<file path="src/rtl/alu_muldiv_if.sv">
// Request/response bundle for the iterative multiply/divide unit.
// The requester drives the master side; alu_muldiv sits on the slave side.
interface alu_muldiv_if #(
  parameter int WIDTH = 32
);
  logic             start;
  logic [5:0]       op3;
  logic [WIDTH-1:0] ain;
  logic [WIDTH-1:0] bin;
  logic             busy;
  logic             done;
  logic [WIDTH-1:0] out;
  logic [WIDTH-1:0] y_out;
  logic             n;
  logic             z;
  logic             v;
  logic             c;
  logic             div_zero;
  logic             illegal;

  modport master (
    output start, op3, ain, bin,
    input  busy, done, out, y_out, n, z, v, c, div_zero, illegal
  );

  modport slave (
    input  start, op3, ain, bin,
    output busy, done, out, y_out, n, z, v, c, div_zero, illegal
  );
endinterface

</file>
<file path="src/rtl/alu_muldiv.sv">
// Radix-2 iterative UMUL/SMUL/UDIV/SDIV unit (plain and cc forms) with a
// start/busy/done handshake, high product half / remainder on y_out, own icc flags.
module alu_muldiv #(
  parameter int WIDTH = 32
) (
  input logic         clk,
  input logic         reset,
  alu_muldiv_if.slave bus
);

   typedef enum logic [1:0] {IDLE, RUN, FIX, DONE} state_t;
   localparam int CW = $clog2(WIDTH);

   state_t             state;
   logic [CW-1:0]      count;
   logic [2*WIDTH-1:0] acc;      // mul: {partial product, multiplier}; div: {remainder, quotient}
   logic [WIDTH-1:0]   dvsr;     // multiplicand or divisor magnitude
   logic               is_div, is_cc, is_sgn;
   logic               neg_lo, neg_hi;

   logic               busy_r, done_r, n_r, z_r, v_r, c_r, div_zero_r, illegal_r;
   logic [WIDTH-1:0]   out_r, y_r;

   // Request decode: legal codes follow the pattern 0 cc 1 div 1 sgn.
   logic               op_legal, op_cc, op_div, op_sgn, a_neg, b_neg;
   logic [WIDTH-1:0]   a_mag, b_mag;

   // Iteration and write-back datapath.
   logic [WIDTH:0]     mul_sum, div_diff;
   logic [2*WIDTH-1:0] acc_step, prod;
   logic [WIDTH-1:0]   quot, rem, res_lo, res_hi;
   logic               ovf;

   // NOTE: every always_comb output gets a default first so no path can infer a latch.
   always_comb begin
      op_legal = 1'b0;
      op_legal = (bus.op3[5] == 1'b0) && bus.op3[3] && bus.op3[1];
      op_cc    = bus.op3[4];
      op_div   = bus.op3[2];
      op_sgn   = bus.op3[0];
      a_neg    = op_sgn & bus.ain[WIDTH-1];
      b_neg    = op_sgn & bus.bin[WIDTH-1];
      a_mag    = a_neg ? -bus.ain : bus.ain;
      b_mag    = b_neg ? -bus.bin : bus.bin;
   end

   always_comb begin
      acc_step = acc;
      mul_sum  = {1'b0, acc[2*WIDTH-1:WIDTH]} + {1'b0, dvsr};
      div_diff = acc[2*WIDTH-1:WIDTH-1] - {1'b0, dvsr};
      if (is_div) begin
         // Restoring step: a negative trial difference keeps the shifted remainder.
         if (div_diff[WIDTH])
            acc_step = {acc[2*WIDTH-2:0], 1'b0};
         else
            acc_step = {div_diff[WIDTH-1:0], acc[WIDTH-2:0], 1'b1};
      end else begin
         if (acc[0])
            acc_step = {mul_sum, acc[WIDTH-1:1]};
         else
            acc_step = {1'b0, acc[2*WIDTH-1:1]};
      end
   end

   always_comb begin
      prod   = neg_lo ? -acc : acc;
      quot   = neg_lo ? -acc[WIDTH-1:0] : acc[WIDTH-1:0];
      rem    = neg_hi ? -acc[2*WIDTH-1:WIDTH] : acc[2*WIDTH-1:WIDTH];
      // Only most-negative / -1 yields a positive signed quotient of 2^(WIDTH-1).
      ovf    = is_div & is_sgn & ~neg_lo & acc[WIDTH-1];
      res_lo = prod[WIDTH-1:0];
      res_hi = prod[2*WIDTH-1:WIDTH];
      if (is_div) begin
         res_lo = ovf ? {1'b0, {(WIDTH-1){1'b1}}} : quot;
         res_hi = ovf ? '0 : rem;
      end
   end

   // NOTE: sequential state uses non-blocking assignments only, so every
   // register samples pre-edge values regardless of statement order.
   always_ff @(posedge clk or posedge reset) begin
      if (reset) begin
         state      <= IDLE;
         count      <= '0;
         acc        <= '0;
         dvsr       <= '0;
         is_div     <= 1'b0;
         is_cc      <= 1'b0;
         is_sgn     <= 1'b0;
         neg_lo     <= 1'b0;
         neg_hi     <= 1'b0;
         busy_r     <= 1'b0;
         done_r     <= 1'b0;
         out_r      <= '0;
         y_r        <= '0;
         n_r        <= 1'b0;
         z_r        <= 1'b0;
         v_r        <= 1'b0;
         c_r        <= 1'b0;
         div_zero_r <= 1'b0;
         illegal_r  <= 1'b0;
      end else begin
         case (state)
            IDLE: begin
               done_r <= 1'b0;
               if (bus.start) begin
                  busy_r     <= 1'b1;
                  div_zero_r <= 1'b0;
                  illegal_r  <= 1'b0;
                  if (!op_legal) begin
                     illegal_r <= 1'b1;
                     done_r    <= 1'b1;
                     state     <= DONE;
                  end else if (op_div && (bus.bin == '0)) begin
                     div_zero_r <= 1'b1;
                     out_r      <= '1;
                     y_r        <= bus.ain;
                     done_r     <= 1'b1;
                     state      <= DONE;
                  end else begin
                     is_div <= op_div;
                     is_cc  <= op_cc;
                     is_sgn <= op_sgn;
                     neg_lo <= a_neg ^ b_neg;
                     neg_hi <= a_neg;
                     dvsr   <= op_div ? b_mag : a_mag;
                     acc    <= {{WIDTH{1'b0}}, (op_div ? a_mag : b_mag)};
                     count  <= CW'(WIDTH - 1);
                     state  <= RUN;
                  end
               end
            end
            RUN: begin
               acc   <= acc_step;
               count <= count - CW'(1);
               if (count == '0)
                  state <= FIX;
            end
            FIX: begin
               out_r <= res_lo;
               y_r   <= res_hi;
               if (is_cc) begin
                  n_r <= res_lo[WIDTH-1];
                  z_r <= (res_lo == '0);
                  v_r <= ovf;
                  c_r <= 1'b0;
               end
               done_r <= 1'b1;
               state  <= DONE;
            end
            DONE: begin
               done_r <= 1'b0;
               busy_r <= 1'b0;
               state  <= IDLE;
            end
            default: state <= IDLE;
         endcase
      end
   end

   assign bus.busy     = busy_r;
   assign bus.done     = done_r;
   assign bus.out      = out_r;
   assign bus.y_out    = y_r;
   assign bus.n        = n_r;
   assign bus.z        = z_r;
   assign bus.v        = v_r;
   assign bus.c        = c_r;
   assign bus.div_zero = div_zero_r;
   assign bus.illegal  = illegal_r;

endmodule

</file>
<file path="src/flat_wrapper.sv">
// flat-port wrapper written by rule: the top's interface ports become plain ports
module alu_muldiv_flat 
#(
  parameter int WIDTH = 32
)
  (clk, reset, bus_start, bus_op3, bus_ain, bus_bin, bus_busy, bus_done, bus_out, bus_y_out, bus_n, bus_z, bus_v, bus_c, bus_div_zero, bus_illegal);
  alu_muldiv_if #(.WIDTH(WIDTH)) bus_i ();
  input logic clk;
  input logic reset;
  input wire logic [$bits(bus_i.start)-1:0] bus_start;
  input wire logic [$bits(bus_i.op3)-1:0] bus_op3;
  input wire logic [$bits(bus_i.ain)-1:0] bus_ain;
  input wire logic [$bits(bus_i.bin)-1:0] bus_bin;
  output wire logic [$bits(bus_i.busy)-1:0] bus_busy;
  output wire logic [$bits(bus_i.done)-1:0] bus_done;
  output wire logic [$bits(bus_i.out)-1:0] bus_out;
  output wire logic [$bits(bus_i.y_out)-1:0] bus_y_out;
  output wire logic [$bits(bus_i.n)-1:0] bus_n;
  output wire logic [$bits(bus_i.z)-1:0] bus_z;
  output wire logic [$bits(bus_i.v)-1:0] bus_v;
  output wire logic [$bits(bus_i.c)-1:0] bus_c;
  output wire logic [$bits(bus_i.div_zero)-1:0] bus_div_zero;
  output wire logic [$bits(bus_i.illegal)-1:0] bus_illegal;
  assign bus_i.start = bus_start;
  assign bus_i.op3 = bus_op3;
  assign bus_i.ain = bus_ain;
  assign bus_i.bin = bus_bin;
  assign bus_busy = bus_i.busy;
  assign bus_done = bus_i.done;
  assign bus_out = bus_i.out;
  assign bus_y_out = bus_i.y_out;
  assign bus_n = bus_i.n;
  assign bus_z = bus_i.z;
  assign bus_v = bus_i.v;
  assign bus_c = bus_i.c;
  assign bus_div_zero = bus_i.div_zero;
  assign bus_illegal = bus_i.illegal;
  alu_muldiv #(.WIDTH(WIDTH)) u_core (.clk(clk), .reset(reset), .bus(bus_i));
endmodule
</file>
<file path="config.mk">
export PLATFORM = ihp-sg13g2
export DESIGN_NAME = alu_muldiv_flat
export DESIGN_NICKNAME = d
export VERILOG_FILES = /design/src/rtl/alu_muldiv_if.sv /design/src/rtl/alu_muldiv.sv /design/src/flat_wrapper.sv
export SDC_FILE = /design/constraint.sdc
export NUM_CORES = 1
export LEC_CHECK = 0
export ABC_CLOCK_PERIOD_IN_PS = 3500
export BUFFER_PORTS_ARGS = -buffer_cell sg13g2_buf_4
export CAP_MARGIN = 20
export CORE_MARGIN = 35
export CORE_UTILIZATION = 35
export CTS_CLUSTER_SIZE = 8
export DETAILED_ROUTE_END_ITERATION = 12
export PLACE_DENSITY = 0.56
export RECOVER_POWER = 25
export SYNTH_ARGS = -nofsm -noshare
export SYNTH_HDL_FRONTEND = slang
export SYNTH_SLANG_ARGS = --single-unit
</file>
<file path="constraint.sdc">
create_clock -name clk -period 3.5 [get_ports clk]
set_input_delay 0.35 -clock clk [delete_from_list [all_inputs] [get_ports clk]]
set_output_delay 0.35 -clock clk [all_outputs]
set_load 0.01 [all_outputs]
</file>
==> results of run 1 <==
[sequential cells by signal (all words and copies together) (netlist names)]
register	count
u_core.count	5
u_core.is_sgn	1
u_core.is_cc	1
u_core.neg_hi	1
u_core.bus.y_out	32
u_core.bus.illegal	1
u_core.bus.out	32
u_core.acc	64
u_core.neg_lo	1
u_core.bus.done	1
u_core.bus.n	1
u_core.bus.z	1
u_core.state	2
u_core.bus.v	1
u_core.is_div	1
u_core.dvsr	32
u_core.bus.busy	1
u_core.bus.div_zero	1
[critical path, stage by stage (launching register included)]
cell and delay, ps:
dfrbpq_1 250, buf_1 160, or3_1 240, nand3b_1 210
or4_1 280, nand3b_1 250, nand2b_1 220, nor3_2 170
and2_1 180, nand3_1 150, or3_1 210, o21ai_1 120
xnor2_1 110, a22oi_1 90, o21ai_1 100
[synthesized netlist by cell type, drive strengths merged (18+ instances only)]
cell type	instances	area share (%)
a21o	24	1.0
a21oi	138	4.3
a221oi	42	2.1
a22oi	103	3.8
and2	40	1.2
buf	282	8.7
dfrbpq	179	30
inv	116	2.2
mux2	78	4.9
nand2	251	6.3
nand2b	41	1.3
nand3	43	1.3
nor2	142	3.5
nor2b	29	0.90
nor3	51	1.7
nor4	20	0.94
o21ai	282	8.8
or2	18	0.56
xnor2	199	9.9
xor2	72	3.6
[metal layers]
layer | vias up | part of all wire, %
Metal1 | 7837 | -
Metal2 | 7374 | 44
Metal3 | 466 | 52
Metal4 | 6 | 3.8
Metal5 | - | 0.065
[power breakdown]
| group | internal (W) | total [W] | switching [W] |
|---|---|---|---|
| logic | 0.00273 | 0.00664 | 0.00391 |
| registers | 0.00408 | 0.00477 | 0.000692 |
| clock network | 0.00204 | 0.00289 | 0.000851 |
| total | 0.00885 | 0.0143 | 0.00545 |
[cell type report]
type / count / share of cell area, %
repair buffers: 376 / 11.1
tie cells: 1 / 0.0224
inverters: 116 / 1.96
flip-flops and latches: 179 / 27.0
clock inverters: 13 / 0.218
multi-input cells: 1630 / 52.8
clock buffers: 49 / 6.85
[cells by family (layout without fill, tap and decap cells)]
family                 after synthesis  count (layout)  synth area share [%]
buffers and inverters              398             554                  10.9
multiplexers                        78              78                  4.87
flip-flops                         179             179                  30.2
other                                1               1                0.0250
AO/OA/AOI/OAI                      589             589                  20.1
AND/OR/NAND/NOR                    692             692                  20.4
XOR/XNOR                           271             271                  13.5
[worst min-delay path by stage]
stage / start / slack (ps) / to / depth (start not counted)
2_1_floorplan: u_core.count[2] / 260 / u_core.count[2] / 1
3_3_place_gp: u_core.count[2] / 270 / u_core.count[2] / 1
3_5_place_dp: u_core.count[2] / 280 / u_core.count[2] / 1
4_1_cts: bus_op3[4] / 170 / u_core.is_cc / 2
5_1_grt: bus_op3[4] / 170 / u_core.is_cc / 2
6_report: bus_op3[4] / 240 / u_core.is_cc / 2
[stage by stage]
stage          total power (W)  std cells  area, um^2
6_report                0.0143       2364       32400
2_1_floorplan          0.00958       2208       29100
3_5_place_dp            0.0114       2302       30300
4_1_cts                 0.0144       2364       32600
5_1_grt                 0.0152       2364       32400
3_3_place_gp            0.0114       2302       30300
==> metrics.yaml, run 1 <==
logic_synthesis:
  syn-cell-area_mm2: 0.0291
  syn_inst: 2208
  synth-seq-cells: 179
  synth_flop_cell: "dfrbpq_1"
  syn-num-nets: 2281
  avgSynthCellArea_um2: 13.2
  yosys_warnings: 1
  yosysSeqAreaShare_pct: 30.2
  ys_types: 37
global_routing:
  grt_pass1_wl_mm: 118
  grt_max_degree: 17
  metal2_usage_pct: 17.0
  antenna_found_initial: 0
  metal3_usage_pct: 15.0
  grt_overflow: 0
  grt_usage_pct: 8.00
  metal4_usage_pct: 0.0819
  grt_pass1_vias: 15800
  grt-busiest-layer: "Metal2"
clock_network:
  ctsResizeCount: 0
  clkLatencyLatePin_ps: 300
  cts_tree: "built"
  ctsHoldBuffers: 0
  numCtsBuffers: 49
  clkSinkCount: 179
  cts_buffer_depth: 3
  postCtsSetupRepairBufs: 0
  cts_htree_levels: 5
  clk_pin_slew_ps: 20
  clock-root-buffer: "buf_16"
timing:
  rsz0062_at_grt: "false"
  timing.clock.skew_ps: 9.31
  fin_crit_sh_pct: 81.9
  holdWs_ps: 243
  setup_viol: 0
  fmax_mhz: 349
  report.final.slew_viol_count: 0
  fin_ws_ps: 635
  hold_violations: 0
  tns_ps: 0
  drv_fanout: 1
  worstMarginPinSlew_ps: 871
  slew_headroom_pct: 65.3
  final.min_clock_period_ps: 2870
final_layout:
  syn_to_final_growth_pct: 11.5
  nets: 2426
  fill_cells: 5257
  layout_common_cells: "o21ai_1 (282), buf_1 (255), nand2_1 (250), xnor2_1 (199), dfrbpq_1 (179)"
  layout_commonest_cell: "o21ai_1"
  regArea_mm2: 0.00877
  finish.utilization_pct: 39.7
  diodes: 0
  drive_above_1_share_pct: 7.87
  multi_input_area_mm2: 0.0171
die:
  num_rows: 75
  die_w_um: 358
  ioPinCount: 145
  dieArea_mm2: 0.128
  tapCellCount: 0
  initial_core_util_pct: 35.6
  design.core.area_mm2: 0.0816
  fp.dieH_um: 358
routing:
  detail_route.first_pass.iterations: 4
  wl_mm: 80.4
  viasPerCell: 6.63
  postRouteAntennaNets: 0
  drc: 0
  wl_metal3_mm: 41.6
  wl_per_cell_um: 34.0
  wl_metal2_mm: 35.7
  vias: 15700
  metal4WireLength_mm: 3.05
  drtIter0Drc: 978
status:
  status: "finished with violations"
  violations: "fanout limit"
worst_setup_path:
  required_ps: 3670
  cp_max_fo: 8
  cp-start-kind: "flop"
  crit_type: "reg -> reg"
  r2r_end: "u_core.bus.y_out[28]"
  worstPathArrival_ps: 3030
  crit_end: "u_core.bus.y_out[28]"
  worstSetupStartpoint: "u_core.acc[32]"
  worst_setup_path_end_kind: "flop"
  r2r.worst_path.cells: 14
  timing.rr.start: "u_core.acc[32]"
  r2r_slack_ps: 630
job:
  max-cap-violations: 0
place:
  place.gp.congestion: 0.560
  pre_cts_ws_ps: 379
  io_buffers: 143
  dp_hpwl_mm: 65.5
power:
  vdd_drop_max_mv: 10.7
  power_density_mw_per_mm2: 441
  leakage_nw: 3240
worst_hold_path:
  min_path_type: "in -> reg"
No activity file was read; power rests on OpenSTA's default activity.
==> inputs of run 2 (changes only) <==
ABC_AREA = 1   (was unset)
ABC_CLOCK_PERIOD_IN_PS = 2400   (was 3500)
clock period = 2.4 ns   (was 3.5 ns; I/O delays follow)
==> run 2 against run 1 <==
The flow finishes with violations (fanout limit, setup timing). Register-to-register slack got worse by 1800 ps. Core utilization grew 13 points. Clock power increased by 47%. Area after synthesis up 0.84%. Global-route usage is 2.4 points higher. Wire length grew 30%. Die area grew 0.68%. Total power grew 93%. Non-clock buffer count rose by 1012. Final area increased by 34%. Sequential cell count stayed put. Final cell count grew 55%. Largest power group unchanged. Highest routed layer unchanged.
==> metrics.yaml, run 2 <==
global_routing:
  grt_max_degree: 17
  grt_pass1_wl_mm: 154
  antenna_found_initial: 0
  grt_pass1_vias: 20900
  grt_overflow: 0
  grt_usage_pct: 10.4
die:
  ioPinCount: 145
  design.core.area_mm2: 0.0819
  initial_core_util_pct: 35.8
  fp.dieH_um: 359
  tapCellCount: 0
  dieArea_mm2: 0.129
  die_w_um: 359
  num_rows: 75
timing:
  setup_viol: 175
  slew_headroom_pct: 80.8
  fin_crit_sh_pct: 156
  fmax_mhz: 266
  holdWs_ps: 142
  hold_violations: 0
  rsz0062_at_grt: "true"
  worstMarginPinSlew_ps: 481
  timing.clock.skew_ps: 7.19
  report.final.slew_viol_count: 0
  final.min_clock_period_ps: 3750
  fin_ws_ps: -1350
  drv_fanout: 1
logic_synthesis:
  yosysSeqAreaShare_pct: 29.9
  ys_types: 36
  synth_comb_area_leader: "simple AND/OR/NAND/NOR gates"
  synth_top_cell_by_area: "dfrbpq_1"
  muxShareOfSynthArea_pct: 1.18
  yosys.area_share.simple_pct: 27.5
  yosys_warnings: 1
  synth_flop_cell: "dfrbpq_1"
  yosysMostFrequentCell: "nand2_1"
  synth-compound-area-share_pct: 19.3
  avgSynthCellArea_um2: 12.3
  synth-seq-cells: 179
  synthTopCellsByArea: "dfrbpq_1 (30%), nand2_1 (11%), o21ai_1 (9.0%)"
  synthTopCellsByCount: "nand2_1 (425), o21ai_1 (291), nor2_1 (228)"
  syn_inst: 2383
  synth_top_cell_area_share_pct: 29.9
  syn-cell-area_mm2: 0.0293
  syn-num-nets: 2456
  synth-xor-area-share_pct: 7.13
worst_setup_path:
  r2r_slack_ps: -1160
  worstPathArrival_ps: 3930
  cpPeakStageDelay_ps: 310
  crit_end: "u_core.dvsr[12]"
  r2r_end: "u_core.bus.y_out[30]"
  cp-start-kind: "input pin"
  worstSetupStartpoint: "bus_bin[0]"
  crit_top_cell: "buf_1"
  cpMaxStageDelayCell: "o21ai_1"
  cp_max_fo: 2
  required_ps: 2570
  crit_type: "in -> reg"
  timing.rr.start: "u_core.acc[0]"
  r2r.worst_path.cells: 35
  worst_setup_path_end_kind: "flop"
place:
  io_buffers: 143
  place.gp.congestion: 0.556
  place_inst: 2949
  dp_hpwl_mm: 74.5
  placed_area_mm2: 0.0338
  pre_cts_ws_ps: -1230
routing:
  wl_metal3_mm: 49.3
  metal4WireLength_mm: 8.10
  wl_metal2_mm: 47.1
  drc: 0
  wl_mm: 105
  viasPerCell: 5.89
  wl_per_cell_um: 28.7
  detail_route.first_pass.iterations: 7
  vias: 21500
  postRouteAntennaNets: 0
  drtIter0Drc: 1555
power:
  vdd_drop_max_mv: 13.8
  fin_total_pwr_w: 0.0276
  leakage_nw: 2760
  power_density_mw_per_mm2: 636
clock_network:
  cts_buffer_depth: 3
  clkLatencyLatePin_ps: 300
  clkSinkCount: 179
  numCtsBuffers: 49
  cts_htree_levels: 5
  clock-root-buffer: "buf_16"
  ctsHoldBuffers: 0
  clk_pin_slew_ps: 20
  cts_tree: "built"
status:
  status: "finished with violations"
  violations: "fanout limit, setup timing"
final_layout:
  fill_cells: 4689
  fin_cells: 3653
  layout_commonest_cell: "buf_1"
  layout_common_cells: "buf_1 (1,099), nand2_1 (344), o21ai_1 (291), inv_1 (226), nor2_1 (200)"
  regArea_mm2: 0.00878
  nets: 3715
  largest-register: "u_core.acc"
  multi_input_area_mm2: 0.0168
  largest_register_ffs: 64
  fin_area_mm2: 0.0433
  syn_to_final_growth_pct: 47.8
  diodes: 0
  drive_above_1_share_pct: 17.3
job:
  max-cap-violations: 0
worst_hold_path:
  min_path_type: "in -> reg"
  min-delay-start: "bus_op3[4]"
[run 2: where the power goes]
| part | internal (W) | switching (W) | total [W] |
|---|---|---|---|
| Combinational | 0.00761 | 0.00883 | 0.0164 |
| Sequential | 0.00606 | 0.000808 | 0.00686 |
| Clock | 0.00298 | 0.00127 | 0.00425 |
| Total | 0.0166 | 0.0109 | 0.0276 |
[run 2: through the flow]
step | TNS (ps) | util (%)
6_report | -196000 | 52.9
5_1_grt | -242550 | 52.9
4_1_cts | -97350 | 51.9
3_5_place_dp | -159300 | 41.2
3_3_place_gp | -144140 | 41.2
2_1_floorplan | -94290 | -
[run 2: how the worst min path moves through the flow]
stage | to | slack (ps) | cells after the start
3_3_place_gp | u_core.bus.v | 280 | 2
2_1_floorplan | u_core.count[1] | 280 | 2
3_5_place_dp | u_core.bus.out[6] | 280 | 2
6_report | u_core.is_cc | 140 | 2
5_1_grt | u_core.is_cc | 100 | 2
4_1_cts | u_core.is_cc | 90 | 2
[run 2: critical path: cells and delay by family]
| kind | cells | cell delay (ps) |
|---|---|---|
| buffers and inverters | 28 | 2190 |
| and+or+nand+nor | 9 | 950 |
| AOI/OAI and AO/OA | 2 | 350 |
| xor gates and xnor gates | 1 | 170 |
[run 2: kinds of logic (layout without fill, tap and decap cells)]
group,after synthesis,in the layout
AND/OR/NAND/NOR,986,986
AO/OA/AOI/OAI,595,595
buffers and inverters,459,1729
flip-flops,179,179
XOR/XNOR,144,144
multiplexers,19,19
other,1,1
[run 2: repair_timing]
action	4_1_cts	5_1_grt
resized for setup	217	160
setup endpoints to repair	175	175
pin swaps	98	105
setup buffers	741	100
[run 2: routing by layer]
metal	vias to the layer above	global-route usage [%]	share of wire, %
Metal3	1160	17.8	47
Metal5	-	0	0.30
Metal2	9921	23.6	45
Metal4	25	0.787	7.7
Metal1	10400	-	-
[run 2: layout make-up]
class / count / area share [%]
Timing Repair Buffer: 1388 / 31.4
Tie cell: 1 / 0.0167
Clock inverter: 13 / 0.163
Inverter: 279 / 4.27
Multi-Input combinational cell: 1744 / 38.8
Clock buffer: 49 / 5.13
Sequential cell: 179 / 20.3
==> inputs of run 3 (changes only) <==
==> constraint.sdc (replaced) <==
create_clock -name clk -period 2.4 [get_ports clk]
set_input_delay 0.12 -clock clk [delete_from_list [all_inputs] [get_ports clk]]
set_output_delay 0.12 -clock clk [all_outputs]
set_load 0.01 [all_outputs]
==> run 3 against run 2 <==
The run still ends with fanout limit, setup timing unresolved. Maximum frequency decreased by 6.4%. Final cell count shrank 3.1%. Combinational power is essentially flat. Worst setup slack got worse by 260 ps. Non-clock buffer count fell by 115. Critical path depth is 9 higher. Via count shrank 1.9%. Largest power group unchanged.
==> metrics.yaml, run 3 (synthesis gave the netlist of run 2 again) <==
global_routing:
  antenna_found_initial: 0
  grt_max_degree: 17
  grt_usage_pct: 10.2
  metal2_usage_pct: 22.8
  grt_pass1_wl_mm: 151
  grt_pass1_vias: 20300
  metal4_usage_pct: 1.14
  metal3_usage_pct: 17.6
  grt-busiest-layer: "Metal2"
  grt_overflow: 0
worst_setup_path:
  required_ps: 2570
  cp-start-kind: "flop"
  cpMaxStageDelayCell: "dfrbpq_2"
  cpPeakStageDelay_ps: 230
  worstPathArrival_ps: 4180
  cp_max_fo: 2
  path_buf_inv: 43
  crit_top_cell: "buf_1"
  crit_type: "reg -> reg"
  cp_top_family: "buffers and inverters"
  worst_setup_path_end_kind: "flop"
routing:
  viasPerCell: 5.96
  drtIter0Drc: 1310
  drc: 0
  vias: 21100
  postRouteAntennaNets: 0
  wl_mm: 104
  wl_per_cell_um: 29.3
  detail_route.first_pass.iterations: 5
die:
  initial_core_util_pct: 35.8
  dieArea_mm2: 0.129
  design.core.area_mm2: 0.0819
  num_rows: 75
  ioPinCount: 145
  fp.dieH_um: 359
  tapCellCount: 0
  die_w_um: 359
timing:
  slew_headroom_pct: 83.9
  fin_ws_ps: -1610
  final.min_clock_period_ps: 4010
  worstMarginPinSlew_ps: 404
  timing.clock.skew_ps: 7.90
  rsz0062_at_grt: "true"
  fin_crit_sh_pct: 167
  drv_fanout: 1
  report.final.slew_viol_count: 0
  fmax_mhz: 249
  hold_violations: 0
  setup_viol: 175
final_layout:
  finish.utilization_pct: 51.6
  layout_commonest_cell: "buf_1"
  largest-register: "u_core.acc"
  nets: 3600
  layout_common_cells: "buf_1 (984), nand2_1 (320), o21ai_1 (291), inv_1 (227), nor2_1 (206)"
  diodes: 0
  syn_to_final_growth_pct: 44.2
  largest_register_ffs: 64
  drive_above_1_share_pct: 18.1
clock_network:
  clock-root-buffer: "buf_16"
  clkSinkCount: 179
  clk_pin_slew_ps: 20
  clkLatencyLatePin_ps: 300
  cts_tree: "built"
  numCtsBuffers: 49
  cts_buffer_depth: 3
  cts_htree_levels: 5
power:
  leakage_nw: 2790
  vdd_drop_max_mv: 36.8
  power_density_mw_per_mm2: 656
place:
  place.gp.congestion: 0.552
  pre_cts_ws_ps: -968
  dp_hpwl_mm: 75.1
  io_buffers: 143
status:
  violations: "fanout limit, setup timing"
  status: "finished with violations"
worst_hold_path:
  min_path_type: "in -> reg"
job:
  max-cap-violations: 0
-- run 3: where the power goes --
group / internal (W) / total, W / switching, W
registers: 0.00605 / 0.00685 / 0.000801
clock network: 0.00298 / 0.00425 / 0.00127
logic: 0.00763 / 0.0166 / 0.00901
-- run 3: path summary, 6_finish.rpt --
check,startpoint,cells past startpoint,slack (ps),endpoint
min in group asynchronous,reset,3,600,u_core.acc[22]
worst min register to register,u_core.bus.out[10],2,290,u_core.bus.out[10]
worst max register to register,u_core.acc[0],49,-1610,u_core.bus.out[6]
worst min-delay path,bus_op3[0],3,60,u_core.is_sgn
max in group asynchronous,reset,5,1140,u_core.bus.out[20]
worst max-delay path,u_core.acc[0],49,-1610,u_core.bus.out[6]
-- run 3: tightest hold or removal path, stage by stage --
cell and delay [ps]:
buf_4 70, inv_1 70, a21oi_1 60
-- run 3: stage by stage --
step	power (W)	instances	TNS (ps)	instance area [um^2]	hold slack, ps
global placement	0.0192	2930	-126160	33800	282
finish	0.0277	3538	-127150	42300	59.9
CTS	0.0259	3552	-87890	40700	25.3
detailed placement	0.0194	2930	-140200	33800	283
global route	0.0294	3538	-166520	42300	40.5
floorplan	0.0152	2383	-73650	29600	234
-- run 3: what timing repair did --
action,in CTS,in global routing
hold buffers,1,0
resized for setup,109,240
endpoints found under the hold margin,1,0
setup buffers,574,151
setup endpoints to repair,175,175
pin swaps,58,116
-- run 3: area by class of cell --
cell class | instances | area [um^2]
Sequential cell | 179 | 8780
Timing Repair Buffer | 1273 | 12600
Tie cell | 1 | 7.26
Inverter | 279 | 1820
Fill cell | 4798 | 39600
Multi-Input combinational cell | 1744 | 16800
Clock inverter | 13 | 70.8
Clock buffer | 49 | 2220
-- run 3: metal layers --
| layer | wire length, um | share of wire [%] | up-vias |
|---|---|---|---|
| Metal1 | - | - | 10200 |
| Metal2 | 45900 | 44 | 9696 |
| Metal3 | 48700 | 47 | 1207 |
| Metal4 | 8930 | 8.6 | 21 |
| Metal5 | 118 | 0.11 | - |
